This design was run with modified .lib files in place of the original ASAP7 PDK's. Gate delays, capacitances and power were changed (see the excerpt below), so these are not the results of the original ASAP7. The PDK's .lef, .gds and wire RC files are unchanged.

File: config.mk
export PLATFORM = asap7
export DESIGN_NAME = heap_sift_up
export DESIGN_NICKNAME = d
export VERILOG_FILES = /design/src/rtl/heap_pkg.sv /design/src/rtl/heap_sift_up.sv
export SDC_FILE = /design/constraint.sdc
export NUM_CORES = 1
export LEC_CHECK = 0
export BUFFER_PORTS_ARGS = -buffer_cell BUFx2_ASAP7_75t_R
export CAP_MARGIN = 20
export CORE_MARGIN = 1
export CORE_UTILIZATION = 53
export CORNER = TC
export DETAILED_ROUTE_END_ITERATION = 6
export PLACE_DENSITY = 0.86
export SYNTH_ARGS = -nofsm -noshare
export SYNTH_HDL_FRONTEND = slang
export SYNTH_SLANG_ARGS = --single-unit
export TC_NLDM_LIB_FILES = /design/modified/asap7sc7p5t_AO_RVT_TT_nldm_211120.lib /design/modified/asap7sc7p5t_INVBUF_RVT_TT_nldm_220122.lib /design/modified/asap7sc7p5t_OA_RVT_TT_nldm_211120.lib /design/modified/asap7sc7p5t_SIMPLE_RVT_TT_nldm_211120.lib /design/modified/asap7sc7p5t_SEQ_RVT_TT_nldm_220123.lib
File: constraint.sdc
# times in ps, capacitances in fF
create_clock -name i_clk -period 760 [get_ports i_clk]
set_input_delay 76 -clock i_clk [delete_from_list [all_inputs] [get_ports i_clk]]
set_output_delay 76 -clock i_clk [all_outputs]
set_load 1 [all_outputs]
File: src/rtl/heap_pkg.sv
// Shared types and helpers for the BRAM-backed max-heap engines.
// Storage is 1-based: root at index 1 and index 0 is never used.
package heap_pkg;

    localparam int unsigned DATA_WIDTH = 32;
    localparam int unsigned ADDR_WIDTH = 10;
    localparam int unsigned ROOT_INDEX = 1;

    typedef logic [DATA_WIDTH-1:0] data_t;
    typedef logic [ADDR_WIDTH-1:0] addr_t;

    typedef enum logic [1:0] {
        IDLE    = 2'd0,
        READ    = 2'd1,
        COMPARE = 2'd2,
        FINAL   = 2'd3
    } sift_up_state_e;

    function automatic addr_t parent_idx(input addr_t idx);
        return idx >> 1;
    endfunction

endpackage

File: src/rtl/heap_sift_up.sv
// Sift-up engine for the max-heap using the hole method.
// One parent read and at most one shift-down write per level.
module heap_sift_up
    import heap_pkg::*;
#(
    parameter int unsigned DATA_WIDTH = heap_pkg::DATA_WIDTH,
    parameter int unsigned ADDR_WIDTH = heap_pkg::ADDR_WIDTH
) (
    input  logic                  i_clk,
    input  logic                  i_rst_n,
    input  logic                  i_start,
    input  logic [ADDR_WIDTH-1:0] i_index,
    input  logic [DATA_WIDTH-1:0] i_data,
    output logic                  o_ready,
    output logic                  o_done,
    output logic [ADDR_WIDTH-1:0] o_final_index,
    output logic                  o_mem_rd_en,
    output logic [ADDR_WIDTH-1:0] o_mem_rd_addr,
    input  logic [DATA_WIDTH-1:0] i_mem_rd_data,
    output logic                  o_mem_wr_en,
    output logic [ADDR_WIDTH-1:0] o_mem_wr_addr,
    output logic [DATA_WIDTH-1:0] o_mem_wr_data
);

    localparam logic [ADDR_WIDTH-1:0] ROOT = ADDR_WIDTH'(ROOT_INDEX);

    sift_up_state_e        state_q, state_d;
    logic [ADDR_WIDTH-1:0] h_q, h_d;
    logic [DATA_WIDTH-1:0] v_q, v_d;
    logic [ADDR_WIDTH-1:0] final_q, final_d;

    always_ff @(posedge i_clk or negedge i_rst_n) begin
        if (!i_rst_n) begin
            state_q <= IDLE;
            h_q     <= '0;
            v_q     <= '0;
            final_q <= '0;
        end else begin
            state_q <= state_d;
            h_q     <= h_d;
            v_q     <= v_d;
            final_q <= final_d;
        end
    end

    always_comb begin
        state_d       = state_q;
        h_d           = h_q;
        v_d           = v_q;
        final_d       = final_q;
        o_ready       = 1'b0;
        o_done        = 1'b0;
        o_mem_rd_en   = 1'b0;
        o_mem_rd_addr = '0;
        o_mem_wr_en   = 1'b0;
        o_mem_wr_addr = '0;
        o_mem_wr_data = '0;

        case (state_q)
            IDLE: begin
                o_ready = 1'b1;
                if (i_start && (i_index != '0)) begin
                    v_d     = i_data;
                    h_d     = i_index;
                    state_d = READ;
                end
            end
            READ: begin
                if (h_q == ROOT) begin
                    state_d = FINAL;
                end else begin
                    o_mem_rd_en   = 1'b1;
                    o_mem_rd_addr = h_q >> 1;
                    state_d       = COMPARE;
                end
            end
            COMPARE: begin
                // Ties stop the walk so equal keys keep their original order.
                if (i_mem_rd_data < v_q) begin
                    o_mem_wr_en   = 1'b1;
                    o_mem_wr_addr = h_q;
                    o_mem_wr_data = i_mem_rd_data;
                    h_d           = h_q >> 1;
                    if (h_d == ROOT) begin
                        state_d = FINAL;
                    end else begin
                        // Next parent read overlaps this write; addresses never collide.
                        o_mem_rd_en   = 1'b1;
                        o_mem_rd_addr = h_d >> 1;
                    end
                end else begin
                    state_d = FINAL;
                end
            end
            FINAL: begin
                o_mem_wr_en   = 1'b1;
                o_mem_wr_addr = h_q;
                o_mem_wr_data = v_q;
                o_done        = 1'b1;
                final_d       = h_q;
                state_d       = IDLE;
            end
            default: state_d = IDLE;
        endcase
    end

    assign o_final_index = (state_q == FINAL) ? h_q : final_q;

endmodule

File: asap7_excerpts/config.mk
# Excerpt of asap7/config.mk
# A value set with ?= is a default, which the design's own settings replace.
export DONT_USE_CELLS          = *x1p*_ASAP7* *xp*_ASAP7*
export DONT_USE_CELLS          += SDF* ICG*
export IO_PLACER_H             ?= M4
export IO_PLACER_V             ?= M5
export MIN_ROUTING_LAYER       ?= M2
export MIN_CLK_ROUTING_LAYER   ?= M4
export MAX_ROUTING_LAYER       ?= M7
File: asap7_excerpts/tech.lef
# Excerpt of asap7/lef/asap7_tech_1x_201209.lef
LAYER M1
  TYPE ROUTING ;
  DIRECTION VERTICAL ;
  PITCH 0.036 ;
  WIDTH 0.018 ;
END M1
LAYER M2
  TYPE ROUTING ;
  DIRECTION HORIZONTAL ;
  WIDTH 0.018 ;
  PITCH 0.045 0.036 ;
END M2
LAYER M3
  TYPE ROUTING ;
  DIRECTION VERTICAL ;
  PITCH 0.036 ;
  WIDTH 0.018 ;
END M3
LAYER M4
  TYPE ROUTING ;
  DIRECTION HORIZONTAL ;
  PITCH 0.048 ;
  WIDTH 0.024 ;
END M4
LAYER M5
  TYPE ROUTING ;
  DIRECTION VERTICAL ;
  PITCH 0.048 ;
  WIDTH 0.024 ;
END M5
LAYER M6
  TYPE ROUTING ;
  DIRECTION HORIZONTAL ;
  PITCH 0.064 ;
  WIDTH 0.032 ;
END M6
LAYER M7
  TYPE ROUTING ;
  DIRECTION VERTICAL ;
  PITCH 0.064 ;
  WIDTH 0.032 ;
  TYPE ROUTING ;
  DIRECTION VERTICAL ;
END M7
# Excerpt of asap7/lef/asap7sc7p5t_28_R_1x_220121a.lef
SITE asap7sc7p5t
  CLASS CORE ;
  SIZE 0.054 BY 0.270 ;
END asap7sc7p5t
File: asap7_excerpts/setRC.tcl
# Excerpt of asap7/setRC.tcl
# Resistance in kohm and capacitance in fF, per um of wire. Final timing uses extracted values instead.
set_layer_rc -layer M2 -resistance 4.62311E-02 -capacitance 1.84542E-01
set_layer_rc -layer M3 -resistance 3.63251E-02 -capacitance 1.53955E-01
set_layer_rc -layer M4 -resistance 2.03083E-02 -capacitance 1.89434E-01
set_layer_rc -layer M5 -resistance 1.93005E-02 -capacitance 1.71593E-01
set_layer_rc -layer M6 -resistance 1.18619E-02 -capacitance 1.76146E-01
set_layer_rc -layer M7 -resistance 1.25311E-02 -capacitance 1.47030E-01
set_wire_rc -signal -resistance 3.23151E-02 -capacitance 1.73323E-01
set_wire_rc -clock -resistance 5.13971E-02 -capacitance 1.44549E-01
File: asap7_excerpts/modified/cells.lib
/* modified .lib (not the original values) */
/* Excerpt of the modified library that the flow read. It holds, for a selection of cell families,
   the type with the most instances after synthesis (run 1). It also covers part of the worst setup
   path after synthesis (run 1). Delay tables are given for some arcs of that path, cut to the rows
   and columns near its slews and loads. Where several tables fit an arc's edges, the slowest sets
   its delay; tables that set no delay on this path are left out. The other tables are samples, cut
   to their first index points. All files have the units and conditions of the first. Other cells,
   attributes and tables are omitted. */
/* /design/modified/asap7sc7p5t_AO_RVT_TT_nldm_211120.lib (modified) */
library (asap7sc7p5t_AO_RVT_TT_nldm_211120) {
  delay_model : table_lookup;
  capacitive_load_unit (1,ff);
  leakage_power_unit : "1pW";
  time_unit : "1ps";
  voltage_unit : "1V";
  nom_voltage : 0.7;
  lu_table_template (delay_template_7x7_x1) {
    variable_1 : input_net_transition;
    variable_2 : total_output_net_capacitance;
  }
  cell (AO21x1_ASAP7_75t_R) {
    area : 0.08748;
    leakage_power () {
      value : 220.826;
    }
    pin (Y) {
      direction : output;
      function : "(A1 * A2) + (B)";
    }
    pin (A1) {
      direction : input;
      capacitance : 0.517103;
      rise_capacitance : 0.517103;
      fall_capacitance : 0.509155;
    }
    pin (A2) {
      direction : input;
      capacitance : 0.530119;
      rise_capacitance : 0.530119;
      fall_capacitance : 0.529737;
    }
    pin (B) {
      direction : input;
      capacitance : 0.530785;
      rise_capacitance : 0.524994;
      fall_capacitance : 0.530785;
    }
  }
  cell (AO32x1_ASAP7_75t_R) {
    area : 0.11664;
    pin (Y) {
      direction : output;
      function : "(A1 * A2 * A3) + (B1 * B2)";
      timing () {
        related_pin : "B1";
        timing_sense : positive_unate;
        timing_type : combinational;
        when : "(A1 * A2 * !A3 * B2)";
        cell_fall (delay_template_7x7_x1) {
          index_1 ("20, 40");
          index_2 ("0.72, 1.44");
          values ( \
            "62.6536, 69.288", \
            "75.2505, 81.8581" \
          );
        }
      }
    }
    pin (A1) {
      direction : input;
      capacitance : 0.467231;
      rise_capacitance : 0.463615;
      fall_capacitance : 0.467231;
    }
    pin (A2) {
      direction : input;
      capacitance : 0.387691;
      rise_capacitance : 0.387691;
      fall_capacitance : 0.384259;
    }
    pin (A3) {
      direction : input;
      capacitance : 0.432754;
      rise_capacitance : 0.432754;
      fall_capacitance : 0.428777;
    }
    pin (B1) {
      direction : input;
      capacitance : 0.412037;
      rise_capacitance : 0.412037;
      fall_capacitance : 0.412024;
    }
    pin (B2) {
      direction : input;
      capacitance : 0.373054;
      rise_capacitance : 0.373054;
      fall_capacitance : 0.367791;
    }
  }
}
/* /design/modified/asap7sc7p5t_INVBUF_RVT_TT_nldm_220122.lib (modified) */
library (asap7sc7p5t_INVBUF_RVT_TT_nldm_211120) {
  lu_table_template (delay_template_7x7_x1) {
    variable_1 : input_net_transition;
    variable_2 : total_output_net_capacitance;
  }
  power_lut_template (power_template_7x7_x1) {
    variable_1 : input_transition_time;
    variable_2 : total_output_net_capacitance;
  }
  cell (BUFx2_ASAP7_75t_R) {
    area : 0.0729;
    leakage_power () {
      value : 231.924;
    }
    pin (Y) {
      direction : output;
      function : "A";
      internal_power () {
        related_pin : "A";
        rise_power (power_template_7x7_x1) {
          index_1 ("5, 10, 20");
          index_2 ("1.44, 2.88");
          values ( \
            "0.168579, 0.176641", \
            "0.165044, 0.172436", \
            "0.157684, 0.162403" \
          );
        }
      }
    }
    pin (A) {
      direction : input;
      capacitance : 0.641135;
      rise_capacitance : 0.641135;
      fall_capacitance : 0.641076;
    }
  }
  cell (BUFx3_ASAP7_75t_R) {
    area : 0.08748;
    pin (Y) {
      direction : output;
      function : "A";
      timing () {
        related_pin : "A";
        timing_sense : positive_unate;
        timing_type : combinational;
        cell_fall (delay_template_7x7_x1) {
          index_1 ("10, 20, 40, 80");
          index_2 ("1.44, 2.88, 5.76");
          values ( \
            "19.0662, 21.3891, 25.2965", \
            "22.9034, 25.2059, 29.0917", \
            "29.3577, 31.7799, 35.7946", \
            "38.2741, 40.8799, 45.1288" \
          );
        }
      }
    }
    pin (A) {
      direction : input;
      capacitance : 0.755508;
      rise_capacitance : 0.755508;
      fall_capacitance : 0.755479;
    }
  }
  cell (INVx1_ASAP7_75t_R) {
    area : 0.04374;
    leakage_power () {
      value : 82.8773;
    }
    pin (Y) {
      direction : output;
      function : "!A";
      timing () {
        related_pin : "A";
        timing_sense : negative_unate;
        timing_type : combinational;
        cell_rise (delay_template_7x7_x1) {
          index_1 ("5, 10");
          index_2 ("0.72, 1.44");
          values ( \
            "9.87722, 14.073", \
            "12.4401, 16.6107" \
          );
        }
      }
    }
    pin (A) {
      direction : input;
      capacitance : 0.675722;
      rise_capacitance : 0.675722;
      fall_capacitance : 0.675415;
    }
  }
}
/* /design/modified/asap7sc7p5t_OA_RVT_TT_nldm_211120.lib (modified) */
library (asap7sc7p5t_OA_RVT_TT_nldm_211120) {
  lu_table_template (delay_template_7x7_x1) {
    variable_1 : input_net_transition;
    variable_2 : total_output_net_capacitance;
  }
  cell (OA21x2_ASAP7_75t_R) {
    area : 0.10206;
    leakage_power () {
      value : 163.596;
    }
    pin (Y) {
      direction : output;
      function : "(A1 * B) + (A2 * B)";
      timing () {
        related_pin : "A1";
        timing_sense : positive_unate;
        timing_type : combinational;
        cell_rise (delay_template_7x7_x1) {
          index_1 ("5, 10");
          index_2 ("1.44, 2.88");
          values ( \
            "24.8212, 29.161", \
            "26.6109, 30.9477" \
          );
        }
      }
    }
    pin (A1) {
      direction : input;
      capacitance : 0.64898;
      rise_capacitance : 0.64016;
      fall_capacitance : 0.64898;
    }
    pin (A2) {
      direction : input;
      capacitance : 0.684322;
      rise_capacitance : 0.683191;
      fall_capacitance : 0.684322;
    }
    pin (B) {
      direction : input;
      capacitance : 0.670005;
      rise_capacitance : 0.670005;
      fall_capacitance : 0.66118;
    }
  }
}
/* /design/modified/asap7sc7p5t_SIMPLE_RVT_TT_nldm_211120.lib (modified) */
library (asap7sc7p5t_SIMPLE_RVT_TT_nldm_211120) {
  lu_table_template (delay_template_7x7_x1) {
    variable_1 : input_net_transition;
    variable_2 : total_output_net_capacitance;
  }
  power_lut_template (power_template_7x7_x1) {
    variable_1 : input_transition_time;
    variable_2 : total_output_net_capacitance;
  }
  cell (AND2x2_ASAP7_75t_R) {
    area : 0.08748;
    leakage_power () {
      value : 194.722;
    }
    pin (Y) {
      direction : output;
      function : "(A * B)";
      internal_power () {
        related_pin : "B";
        rise_power (power_template_7x7_x1) {
          index_1 ("5, 10, 20");
          index_2 ("1.44, 2.88, 5.76");
          values ( \
            "0.266147, 0.278196, 0.290534", \
            "0.261007, 0.272924, 0.285544", \
            "0.251747, 0.258663, 0.269669" \
          );
        }
      }
    }
    pin (A) {
      direction : input;
      capacitance : 0.555825;
      rise_capacitance : 0.555825;
      fall_capacitance : 0.540618;
    }
    pin (B) {
      direction : input;
      capacitance : 0.60527;
      rise_capacitance : 0.604929;
      fall_capacitance : 0.60527;
    }
  }
  cell (AND2x4_ASAP7_75t_R) {
    area : 0.1458;
    pin (Y) {
      direction : output;
      function : "(A * B)";
      timing () {
        related_pin : "B";
        timing_sense : positive_unate;
        timing_type : combinational;
        cell_fall (delay_template_7x7_x1) {
          index_1 ("40, 80");
          index_2 ("2.88, 5.76");
          values ( \
            "49.9509, 55.1649", \
            "64.6459, 70.3304" \
          );
        }
      }
    }
    pin (A) {
      direction : input;
      capacitance : 1.17624;
      rise_capacitance : 1.17624;
      fall_capacitance : 1.15016;
    }
    pin (B) {
      direction : input;
      capacitance : 1.13438;
      rise_capacitance : 1.13327;
      fall_capacitance : 1.13438;
    }
  }
  cell (MAJx2_ASAP7_75t_R) {
    area : 0.13122;
    leakage_power () {
      value : 220.238;
    }
    pin (Y) {
      direction : output;
      function : "(A * B) + (A * C) + (B * C)";
      timing () {
        related_pin : "A";
        timing_sense : positive_unate;
        timing_type : combinational;
        cell_rise (delay_template_7x7_x1) {
          index_1 ("5, 10, 20");
          index_2 ("1.44, 2.88, 5.76");
          values ( \
            "22.6788, 26.703, 33.5359", \
            "24.2225, 28.2388, 35.0714", \
            "27.6077, 31.6083, 38.4401" \
          );
        }
      }
    }
    pin (A) {
      direction : input;
      capacitance : 0.675308;
      rise_capacitance : 0.674897;
      fall_capacitance : 0.675308;
    }
    pin (B) {
      direction : input;
      capacitance : 1.27431;
      rise_capacitance : 1.26421;
      fall_capacitance : 1.27431;
    }
    pin (C) {
      direction : input;
      capacitance : 1.08368;
      rise_capacitance : 1.08368;
      fall_capacitance : 1.08274;
    }
  }
  cell (NAND2x1_ASAP7_75t_R) {
    area : 0.08748;
    leakage_power () {
      value : 73.9008;
    }
    pin (Y) {
      direction : output;
      function : "(!A) + (!B)";
      timing () {
        related_pin : "A";
        timing_sense : negative_unate;
        timing_type : combinational;
        cell_rise (delay_template_7x7_x1) {
          index_1 ("5, 10, 20");
          index_2 ("0.72, 1.44, 2.88");
          values ( \
            "18.3675, 23.6141, 33.8474", \
            "21.4037, 26.8226, 37.0217", \
            "27.8787, 33.1955, 43.5209" \
          );
        }
      }
    }
    pin (A) {
      direction : input;
      capacitance : 0.910968;
      rise_capacitance : 0.910968;
      fall_capacitance : 0.877653;
    }
    pin (B) {
      direction : input;
      capacitance : 0.911105;
      rise_capacitance : 0.909736;
      fall_capacitance : 0.911105;
    }
  }
  cell (NOR2x1_ASAP7_75t_R) {
    area : 0.08748;
    leakage_power () {
      value : 82.8834;
    }
    pin (Y) {
      direction : output;
      function : "(!A * !B)";
      timing () {
        related_pin : "A";
        timing_sense : negative_unate;
        timing_type : combinational;
        cell_rise (delay_template_7x7_x1) {
          index_1 ("5, 10, 20");
          index_2 ("0.72, 1.44");
          values ( \
            "11.7751, 15.3347", \
            "13.6828, 17.2705", \
            "16.7116, 20.7038" \
          );
        }
      }
    }
    pin (A) {
      direction : input;
      capacitance : 0.991346;
      rise_capacitance : 0.954106;
      fall_capacitance : 0.991346;
    }
    pin (B) {
      direction : input;
      capacitance : 1.00701;
      rise_capacitance : 1.00701;
      fall_capacitance : 1.00456;
    }
  }
  cell (OR2x2_ASAP7_75t_R) {
    area : 0.08748;
    leakage_power () {
      value : 204.253;
    }
    pin (Y) {
      direction : output;
      function : "(A) + (B)";
      timing () {
        related_pin : "A";
        timing_sense : positive_unate;
        timing_type : combinational;
        cell_rise (delay_template_7x7_x1) {
          index_1 ("5, 10");
          index_2 ("1.44, 2.88, 5.76");
          values ( \
            "26.5399, 31.3793, 40.0363", \
            "29.0705, 33.9327, 42.5938" \
          );
        }
      }
    }
    pin (A) {
      direction : input;
      capacitance : 0.643531;
      rise_capacitance : 0.629232;
      fall_capacitance : 0.643531;
    }
    pin (B) {
      direction : input;
      capacitance : 0.66137;
      rise_capacitance : 0.66137;
      fall_capacitance : 0.65984;
    }
  }
  cell (TIEHIx1_ASAP7_75t_R) {
    area : 0.04374;
    leakage_power () {
      value : 1.31525;
    }
    pin (H) {
      direction : output;
      function : "1";
    }
  }
  cell (XOR2x1_ASAP7_75t_R) {
    area : 0.17496;
    pin (Y) {
      direction : output;
      function : "(A * !B) + (!A * B)";
      timing () {
        related_pin : "A";
        timing_sense : positive_unate;
        timing_type : combinational;
        when : "!B";
        cell_rise (delay_template_7x7_x1) {
          index_1 ("20, 40, 80");
          index_2 ("0.72, 1.44");
          values ( \
            "30.7386, 34.9921", \
            "37.2324, 41.4818", \
            "46.0781, 50.2974" \
          );
        }
      }
    }
    pin (A) {
      direction : input;
      capacitance : 1.57976;
      rise_capacitance : 1.57976;
      fall_capacitance : 1.56289;
    }
    pin (B) {
      direction : input;
      capacitance : 1.58348;
      rise_capacitance : 1.58348;
      fall_capacitance : 1.54003;
    }
  }
  cell (XOR2x2_ASAP7_75t_R) {
    area : 0.16038;
    leakage_power () {
      value : 335.013;
    }
    pin (Y) {
      direction : output;
      function : "(A * !B) + (!A * B)";
    }
    pin (A) {
      direction : input;
      capacitance : 0.95767;
      rise_capacitance : 0.872713;
      fall_capacitance : 0.95767;
    }
    pin (B) {
      direction : input;
      capacitance : 1.01091;
      rise_capacitance : 1.01091;
      fall_capacitance : 1.00291;
    }
  }
}
/* /design/modified/asap7sc7p5t_SEQ_RVT_TT_nldm_220123.lib (modified) */
library (asap7sc7p5t_SEQ_RVT_TT_nldm_220123) {
  lu_table_template (delay_template_7x7) {
    variable_1 : input_net_transition;
    variable_2 : total_output_net_capacitance;
  }
  power_lut_template (passive_power_template_7x1) {
    variable_1 : input_transition_time;
  }
  cell (DFFASRHQNx1_ASAP7_75t_R) {
    area : 0.37908;
    leakage_power () {
      value : 447.26;
    }
    pin (QN) {
      direction : output;
      function : "IQN";
      timing () {
        related_pin : "CLK";
        timing_sense : non_unate;
        timing_type : rising_edge;
        cell_rise (delay_template_7x7) {
          index_1 ("5, 10, 20");
          index_2 ("2.88, 5.76, 11.52");
          values ( \
            "70.8517, 86.2285, 112.692", \
            "72.7361, 88.1139, 114.578", \
            "76.4024, 91.7747, 118.261" \
          );
        }
      }
    }
    pin (CLK) {
      direction : input;
      capacitance : 0.509189;
      rise_capacitance : 0.509189;
      fall_capacitance : 0.507206;
      internal_power () {
        when : "(!D * !RESETN * !SETN * !QN)";
        rise_power (passive_power_template_7x1) {
          index_1 ("5, 10, 20");
          values ( \
            "0.304396, 0.301083, 0.29552" \
          );
        }
      }
    }
    pin (D) {
      direction : input;
      capacitance : 0.617847;
      rise_capacitance : 0.617847;
      fall_capacitance : 0.614631;
    }
    pin (RESETN) {
      direction : input;
      capacitance : 0.813769;
      rise_capacitance : 0.813769;
      fall_capacitance : 0.811056;
    }
    pin (SETN) {
      direction : input;
      capacitance : 1.1874;
      rise_capacitance : 1.18496;
      fall_capacitance : 1.1874;
    }
    ff (IQN,IQNN) {
      clear : "!SETN";
      clocked_on : "CLK";
      next_state : "!D";
      preset : "!RESETN";
    }
  }
}
# results with the modified .lib
* The excerpt's cells in the synthesized netlist (run 1)
** Cells by type
- BUFx2 :: count 55, total area 4.010 um^2
- DFFASRHQNx1 :: count 54, total area 20.470 um^2
- INVx1 :: count 51, total area 2.231 um^2
- AND2x2 :: count 50, total area 4.374 um^2
- AO21x1 :: count 44, total area 3.849 um^2
- AO32x1 :: count 42, total area 4.899 um^2
- OA21x2 :: count 18, total area 1.837 um^2
- NAND2x1 :: count 16, total area 1.400 um^2
- OR2x2 :: count 15, total area 1.312 um^2
- XOR2x2 :: count 14, total area 2.245 um^2
- XOR2x1 :: count 8, total area 1.400 um^2
- BUFx3 :: count 8, total area 0.700 um^2
- MAJx2 :: count 6, total area 0.787 um^2
- AND2x4 :: count 4, total area 0.583 um^2
- NOR2x1 :: count 2, total area 0.175 um^2
- TIEHIx1 :: count 1, total area 0.044 um^2
- other types (23) :: count 65, total area 8.121 um^2
- total :: count 453, total area 58.437 um^2

* Slew, load and delay along the worst setup path after synthesis (run 1)
Ideal clock, no wire load.
** Launch
- Path type :: flip-flop to output port
- Clock arrival at the launching flip-flop :: 0.0 ps
** Arc by arc
- DFFASRHQNx1 :: arc CLK to QN, transitions rise to rise, slew at the input 0.0 ps, fanout 3, load 2.93 fF, arc delay 69.2 ps, arrival at the output 69.2 ps
- XOR2x1 :: arc A to Y, transitions rise to rise, slew at the input 43.3 ps, fanout 2, load 1.29 fF, arc delay 41.3 ps, arrival at the output 110.5 ps
- AND4x2 :: arc D to Y, transitions rise to rise, slew at the input 33.7 ps, fanout 2, load 1.76 fF, arc delay 69.0 ps, arrival at the output 179.6 ps
- AND5x2 :: arc B to Y, transitions rise to rise, slew at the input 30.8 ps, fanout 4, load 2.83 fF, arc delay 73.9 ps, arrival at the output 253.5 ps
- AND3x4 :: arc A to Y, transitions rise to rise, slew at the input 38.5 ps, fanout 2, load 1.40 fF, arc delay 54.5 ps, arrival at the output 308.0 ps
- AOI22x1 :: arc B2 to Y, transitions rise to fall, slew at the input 19.5 ps, fanout 7, load 4.44 fF, arc delay 47.9 ps, arrival at the output 355.9 ps
- AND2x4 :: arc B to Y, transitions fall to fall, slew at the input 72.7 ps, fanout 10, load 5.56 fF, arc delay 67.2 ps, arrival at the output 423.1 ps
- AO32x1 :: arc B1 to Y, transitions fall to fall, slew at the input 27.2 ps, fanout 1, load 0.76 fF, arc delay 67.5 ps, arrival at the output 490.6 ps
- BUFx3 :: arc A to Y, transitions fall to fall, slew at the input 24.5 ps, fanout 1, load 1.00 fF, arc delay 23.7 ps, arrival at the output 514.3 ps
** End of the path
- Data arrival time :: 514.3 ps
- Required time :: 684.0 ps
- Path slack :: 169.7 ps

# results with the modified .lib
==> results.toml, run 1 <==
[status]
status = "completed"

[clock_network]
insertion_delay_ps = 69
cts_max_level = 2
cts-resized-gates = 1
cts_hold_buf = 0
cts_buffers = 5
clockBufferDepth = 2
post-cts-setup-buffers = 0
clock-sinks = 54
cts_tree = "done"
clock-root-buffer = "BUFx2"
cts.clk_slew.worst_paths_ps = 60

[sta]
relSlewSlack_pct = 16.1
hold_viol = 0
period_minus_slack_ps = 720
holdWs_ps = 21.5
rsz0062_at_grt = "no"
finalClockSkew_ps = 9.92
setup_violations = 0
fmax_mhz = 1390
worst_pin_slew_ps = 268
post-route-period-util_pct = 94.8
finalMaxSlewViolations = 0
finalSetupTns_ps = 0

[die]
start_util_pct = 54.6
num_io_pins = 143
chipHeight_um = 12.5
fp-row-count = 38
core_area_um2 = 107
die_x_um = 12.5
die_area_um2 = 156

[synthesis]
synth_area_leaders = "DFFASRHQNx1, AO32x1, AND2x2"
yosysMostFrequentCell = "BUFx2"
syn_avg_cell_area_um2 = 0.129
seq_area_frac_synth_pct = 35.0
netlist_area_um2 = 58.4
synth_cells = 453
async_flop_share_pct = 100
ys_seq_elements = 54
yosysTopAreaCellShare_pct = 35.0
ys_warn_count = 1
synthDistinctLibCells = 39
synth_common_cells = "BUFx2, DFFASRHQNx1, INVx1, AND2x2, AO21x1"
yosys_most_used_dff = "DFFASRHQNx1"
synth_area_leader_cell = "DFFASRHQNx1"

[cells_and_area]
drive_above_1_share_pct = 48.8
fin_cells = 672
final_util_pct = 64.9
nNetsFinal = 672
areaGrowthSynthToFinish_pct = 18.8
diodes = 0

[setup_path]
critPathTopFamily = "simple AND/OR/NAND/NOR gates"
worstPathArrival_ps = 644
criticalPathCategory = "reg2out"
cp-end-kind = "primary output"
worst_path_max_delay_cell = "AO21x2"
required_ps = 684
path_cells = "XOR2x1 -> AND4x2 -> AND5x2 -> AND3x4 -> AOI22x1 -> AO21x2 -> AND2x2 -> BUFx2"
start_kind = "register"
max_stage_delay_ps = 105
cp_max_fo = 11
critPathBufInv = 1

[route]
via_count = 4727
wl_per_cell_um = 1.95
vias_per_cell = 7.03
first_pass_iters = 4
drt_iter0_markers = 103
drcViolationCount = 0
final_antenna_net_count = 0
wirelength_um = 1310

[grt]
grt_pass1_vias = 4606
grt_pass1_wl_um = 2080
track_usage_pct = 10.3
grt_max_degree = 55
overflow = 0

[placed_design]
routabilityCongestion = 0.612
hpwl_um = 1030
io_buffers = 141
dp.cells = 664

[hold_path]
hp-class = "in2reg"

[pwr]
power.leakage_uw = 0.0774
ir_worst_vdd_mv = 4.17
power.density_mw_per_mm2 = 9530

[flow_run]
timing.max_cap.violations = 0
[area by class of cell]
type                    count  area [µm²]
tie cells                  55        2.41
clock inverters             3       0.248
inverters                  51        2.25
fillers                   600        37.5
flip-flops and latches     54        20.5
clock buffers               5       0.365
repair buffers            147        10.8
well taps                  76        2.22
multi-input cells         281        30.7
[per-stage QoR]
step                setup WS (ps)  instance area (µm²)  total power (µW)
finish                       39.7                 69.4               661
global route                 17.5                 69.4               685
CTS                          22.0                 69.4               662
detailed placement           68.1                 68.8               624
global placement             74.7                 68.8               618
floorplan                     170                 60.8               565
[report_power, final]
group	total, µW	leakage (µW)	internal, µW	switching, µW
sequential	201	0.0147	163	37.9
combinational	420	0.0616	249	171
clock	40.7	0.00104	9.43	31.3
[state kept, by name, indices dropped and copies added, names as in the netlist]
register,count
final_q,10
v_q,32
state_q,2
h_q,10
[final timing paths]
check                                start          endpoint  slack (ps)  cells past startpoint
worst max-delay path               v_q[30]  o_mem_wr_addr[8]          40                      8
worst min-delay path            i_data[10]           v_q[10]          22                      2
worst max register to register  state_q[0]           v_q[15]         214                      5
worst min register to register  final_q[8]        final_q[8]          84                      2
max in group asynchronous          i_rst_n           v_q[13]         652                      1
min in group asynchronous          i_rst_n        final_q[8]          49                      1
[per-layer routing]
layer,GRT usage (%),vias to the layer above,wire (µm)
M1,-,1758,-
M2,21.6,2492,426
M3,21.1,393,625
M4,4.11,84,186
M5,3.87,0,76
M6,0,0,0
M7,0,-,0
[placed cells by master (no fill, tap or decap), drive strengths merged, types with 2 or more instances in the layout]
cell	n
BUF	152
DFFASRHQN	54
TIEHI	54
INV	54
AND2	54
AO21	45
AO32	42
XOR2	22
OA21	18
OR2	17
NAND2	16
AND3	15
OA22	8
MAJ	7
AO22	6
AND4	6
OA211	5
AOI21	4
OR4	4
AND5	4
AO221	3
NOR2	2
[cell families after synthesis]
logic type	count (synthesis)	share of synthesized area (%)
buffers and inverters	116	12.4
adder cells (fa/ha/maj)	7	1.60
other	2	0.150
AND/OR/NAND/NOR	118	19.5
AO/OA/AOI/OAI	134	25.1
flip-flops	54	35.0
XOR/XNOR	22	6.24
(Power assumes the default switching activity.)
==> run 2, diff against run 1 <==
--- a/config.mk
+++ b/config.mk
@@ -5,13 +5,14 @@
 export SDC_FILE = /design/constraint.sdc
 export NUM_CORES = 1
 export LEC_CHECK = 0
-export BUFFER_PORTS_ARGS = -buffer_cell BUFx2_ASAP7_75t_R
 export CAP_MARGIN = 20
+export CORE_ASPECT_RATIO = 1.25
 export CORE_MARGIN = 1
-export CORE_UTILIZATION = 53
+export CORE_UTILIZATION = 64
 export CORNER = TC
 export DETAILED_ROUTE_END_ITERATION = 6
-export PLACE_DENSITY = 0.86
+export DONT_BUFFER_PORTS = 1
+export PLACE_DENSITY = 0.79
 export SYNTH_ARGS = -nofsm -noshare
 export SYNTH_HDL_FRONTEND = slang
 export SYNTH_SLANG_ARGS = --single-unit
# results with the modified .lib
==> run 2 against run 1 <==
Against the previous run:
- design area down 14%
- worst hold slack got worse by 14 ps
- wire length shrank 6.2%
- fmax fell by 0.12%
- combinational power down 15%
- critical path depth decreased by 1
- critical path type unchanged
==> results.toml, run 2 (synthesis results as in run 1) <==
[cells_and_area]
nNetsFinal = 533
final_util_pct = 66.7
largest_reg_flops = 32
drive_above_1_share_pct = 33.0
diodes = 0
fin_cells = 535
areaGrowthSynthToFinish_pct = 1.82
num-fill-cells = 505
top_register = "v_q"
top_regs = "v_q: 32 flops, final_q: 10 flops, h_q: 10 flops"
final_cell_mix = "DFFASRHQNx1, TIEHIx1, INVx1"

[pwr]
ir_worst_vdd_mv = 3.09
power.density_mw_per_mm2 = 10100
power.leakage_uw = 0.0585
p_total_uw = 600

[flow_run]
timing.max_cap.violations = 0

[placed_design]
io_buffers = 0
routabilityCongestion = 0.564
dp.cells = 525
hpwl_um = 961
place_ws_ps = 85.6

[setup_path]
worstPathArrival_ps = 645
cp_max_fo = 11
criticalPathCategory = "reg2out"
cp-end-kind = "primary output"
required_ps = 684
start_kind = "register"

[route]
first_pass_iters = 4
final_antenna_net_count = 0
drt_iter0_markers = 130
vias_per_cell = 7.85
dr_wl_m4_um = 191
wirelength_um = 1230
drcViolationCount = 0
wl_m2_um = 352
via_count = 4200
wl_per_cell_um = 2.30
m3WireLength_um = 568

[die]
die_x_um = 10.5
start_util_pct = 65.5
core_area_um2 = 89.3
chipHeight_um = 12.7
fp-row-count = 39
die_area_um2 = 134
num_io_pins = 143

[grt]
grt_pass1_vias = 3884
grt_pass1_wl_um = 1890
track_usage_pct = 10.9
overflow = 0
grt_max_degree = 55

[clock_network]
cts_buffers = 5
clockBufferDepth = 2
clock-sinks = 54
clock-root-buffer = "BUFx2"
cts_max_level = 2
cts_tree = "done"
insertion_delay_ps = 67
cts.clk_slew.worst_paths_ps = 55
post-cts-setup-buffers = 0

[sta]
setup_violations = 0
rsz0062_at_grt = "no"
post-route-period-util_pct = 94.9
fmax_mhz = 1390
relSlewSlack_pct = 41.5
finalSetupTns_ps = 0
layout_setup_ws_ps = 38.8
finalClockSkew_ps = 7.35
period_minus_slack_ps = 721
hold_viol = 0
worst_pin_slew_ps = 187
finalMaxSlewViolations = 0

[status]
status = "completed"

[hold_path]
hp-class = "in2reg"
run 2: cell count changes in the layout (fill, tap and decap cells not counted):
cell / before / now
BUFx2: 146 / 6
BUFx8: 0 / 2
INVx1: 50 / 51
INVx2: 1 / 0
INVx5: 1 / 0
run 2: layer usage:
layer | share of wire, % | track usage [%]
M2 | 29 | 21.8
M3 | 46 | 20.9
M4 | 16 | 5.38
M5 | 9.7 | 6.24
M6 | 0 | 0
M7 | 0 | 0
run 2: what timing repair did:
item	in CTS	in global routing
setup endpoints to repair	0	10
hold endpoints to repair	54	2
hold buffers	1	1
run 2: final timing paths:
check,start,end,slack (ps),cells after the start
min,i_data[10],v_q[10],7,1
min in group asynchronous,i_rst_n,final_q[8],19,2
max reg2reg,state_q[1],state_q[0],207,6
max in group asynchronous,i_rst_n,v_q[12],694,2
max,v_q[31],o_mem_wr_addr[6],39,7
min reg2reg,final_q[9],final_q[9],86,2
run 2: layout make-up:
| cell class | instances | area (µm²) | area share, % |
|---|---|---|---|
| multi-input combinational | 281 | 30.7 | 51.5 |
| sequential | 54 | 20.5 | 34.4 |
| tie | 55 | 2.41 | 4.04 |
| tap | 78 | 2.27 | 3.82 |
| inverter | 51 | 2.23 | 3.75 |
| timing repair buffer | 8 | 0.773 | 1.30 |
| clock buffer | 6 | 0.539 | 0.907 |
| clock inverter | 2 | 0.146 | 0.245 |
run 2: stage by stage:
stage          area [µm²]  hold WS, ps
2_1_floorplan        60.8         52.9
3_3_place_gp         58.6         53.8
3_5_place_dp         58.6         53.8
4_1_cts              59.4         5.89
5_1_grt              59.5         1.03
6_report             59.5         7.28
run 2: critical path: stages, from the launching register on:
cell         delay (ps)
DFFASRHQNx1          87
XOR2x1               43
AND4x2               70
AND5x2               77
AND3x4               57
AOI22x1              53
AO21x2              117
AND2x2               67
run 2: power by group:
group	switching (µW)	internal, µW
clock	29.5	12.4
combinational	152	206
sequential	37.2	162
total	219	381
==> run 3, diff against run 2 <==
--- a/config.mk
+++ b/config.mk
@@ -13,6 +13,7 @@
 export DETAILED_ROUTE_END_ITERATION = 6
 export DONT_BUFFER_PORTS = 1
 export PLACE_DENSITY = 0.79
+export RECOVER_POWER = 100
 export SYNTH_ARGS = -nofsm -noshare
 export SYNTH_HDL_FRONTEND = slang
 export SYNTH_SLANG_ARGS = --single-unit
# results with the modified .lib
==> run 3 against run 2 <==
Against the previous run:
- critical path depth did not move
- design area decreased by 0.27%
- critical path type unchanged
- global-route usage unchanged
- worst hold slack barely moved
==> results.toml, run 3 (synthesis results as in run 1) <==
[cells_and_area]
seq_area_um2 = 20.5
fin_area_um2 = 59.3
top_regs = "v_q: 32 flops, final_q: 10 flops, h_q: 10 flops"
areaGrowthSynthToFinish_pct = 1.55
num-fill-cells = 508
diodes = 0
drive_above_1_share_pct = 33.0
largest_reg_flops = 32
multi_input_area_um2 = 30.7
final_cell_mix = "DFFASRHQNx1, TIEHIx1, INVx1"
nNetsFinal = 533
top_register = "v_q"

[clock_network]
post-cts-setup-buffers = 0
cts_max_level = 2
cts_buffers = 5
clockBufferDepth = 2
cts_tree = "done"
clock-sinks = 54
insertion_delay_ps = 67
clock-root-buffer = "BUFx2"
cts.clk_slew.worst_paths_ps = 55

[sta]
setup_violations = 0
fmax_mhz = 1390
post-route-period-util_pct = 94.7
worst_pin_slew_ps = 280
finalSetupTns_ps = 0
rsz0062_at_grt = "no"
relSlewSlack_pct = 12.4
finalMaxSlewViolations = 0
period_minus_slack_ps = 720
hold_viol = 0
finalClockSkew_ps = 7.11
layout_setup_ws_ps = 40.1

[die]
num_io_pins = 143
die_area_um2 = 134
fp-row-count = 39
chipHeight_um = 12.7
die_x_um = 10.5
core_area_um2 = 89.3
start_util_pct = 65.5

[setup_path]
criticalPathCategory = "reg2out"
max_stage_delay_ps = 116
startpoint = "v_q[31]"
r2r-end = "v_q[8]"
required_ps = 684
path_cells = "XOR2x1 -> AND4x2 -> AND5x2 -> AND3x4 -> AOI22x1 -> AO21x2 -> AND2x2"
reg2reg_from = "state_q[0]"
r2r_slack_ps = 204
reg2reg_depth = 5
critPathBufInv = 0
start_kind = "register"
cp_max_fo = 11
worst_path_max_delay_cell = "AO21x2"
cp-end-kind = "primary output"
worstPathArrival_ps = 644
critPathTopFamily = "simple AND/OR/NAND/NOR gates"

[grt]
grt_pass1_wl_um = 1890
grt_pass1_vias = 3884
overflow = 0
track_usage_pct = 10.9
grt_max_degree = 55

[hold_path]
hp-class = "in2reg"
hp-start = "i_data[10]"
worstHoldEndpoint = "v_q[10]"
hold_depth = 1

[route]
final_antenna_net_count = 0
wirelength_um = 1230
drcViolationCount = 0
wl_per_cell_um = 2.30
via_count = 4177
vias_per_cell = 7.81
drt_iter0_markers = 119
first_pass_iters = 4

[pwr]
p_comb_share_pct = 59.7
power.leakage_uw = 0.0578
p_int_uw = 381
p_seq_share_pct = 33.3
clock_power_share_pct = 7.0
power.switching_uw = 219
swShare_pct = 36.5
ir_worst_vdd_mv = 3.09
power.density_mw_per_mm2 = 10100

[flow_run]
timing.max_cap.violations = 0

[placed_design]
io_buffers = 0
hpwl_um = 961
place_ws_ps = 85.6
dpl_cell_area_um2 = 58.6
routabilityCongestion = 0.564

[status]
status = "completed"
## run 3: changes by cell type in the layout (fill, tap and decap cells not counted)
cell,previous run,this run
BUFx2,6,11
BUFx8,2,1
BUFx3,6,2
## run 3: final cells by class
type | instances | area share, %
Clock buffer | 6 | 0.909
Clock inverter | 2 | 0.246
Inverter | 51 | 3.76
Multi-Input combinational cell | 281 | 51.7
Sequential cell | 54 | 34.5
Tap cell | 78 | 3.83
Tie cell | 55 | 4.05
Timing Repair Buffer | 8 | 1.03
## run 3: worst register-to-register path: stages, from the launching register on
cell and delay (ps):
DFFASRHQNx1 123, AND2x2 84, AND3x1 129, BUFx2 91
AND2x2 69, AO21x1 38
## run 3: worst max path at each step
stage / end / slack [ps] / depth (start not counted)
2_1_floorplan: o_mem_rd_addr[1] / 170 / 8
3_3_place_gp: o_mem_wr_addr[6] / 90 / 7
3_5_place_dp: o_mem_wr_addr[5] / 86 / 7
4_1_cts: o_mem_wr_addr[5] / 1 / 7
5_1_grt: o_mem_wr_addr[7] / 13 / 7
6_report: o_mem_wr_addr[6] / 40 / 7
## run 3: metrics by stage
step | utilization, % | hold WS [ps] | power, µW | instances
floorplan | - | 52.9 | 565 | 506
global placement | 65.6 | 53.8 | 555 | 525
detailed placement | 65.6 | 53.8 | 560 | 525
CTS | 66.6 | 5.89 | 601 | 534
global route | 66.5 | 1.03 | 620 | 535
finish | 66.5 | 7.27 | 599 | 535
## run 3: timing repair
item	4_1_cts	5_1_grt
hold endpoints to repair	54	2
hold buffers	1	1
endpoints found under the setup margin	0	10
## run 3: routing by layer
layer	global-route usage (%)	vias to the layer above	wire, µm
M4	5.38	97	188
M6	0	0	0
M3	20.9	406	572
M2	21.8	2193	354
M1	-	1481	-
M7	0	-	0
M5	6.24	0	117
## run 3: power by group through the flow
| stage | clock network (µW) | registers [µW] | logic, µW |
|---|---|---|---|
| finish | 41.9 | 200 | 358 |
| global route | 44.5 | 203 | 373 |
| CTS | 42.1 | 200 | 359 |
| detailed placement | 0 | 204 | 356 |
| global placement | 0 | 202 | 353 |
| floorplan | 0 | 196 | 369 |
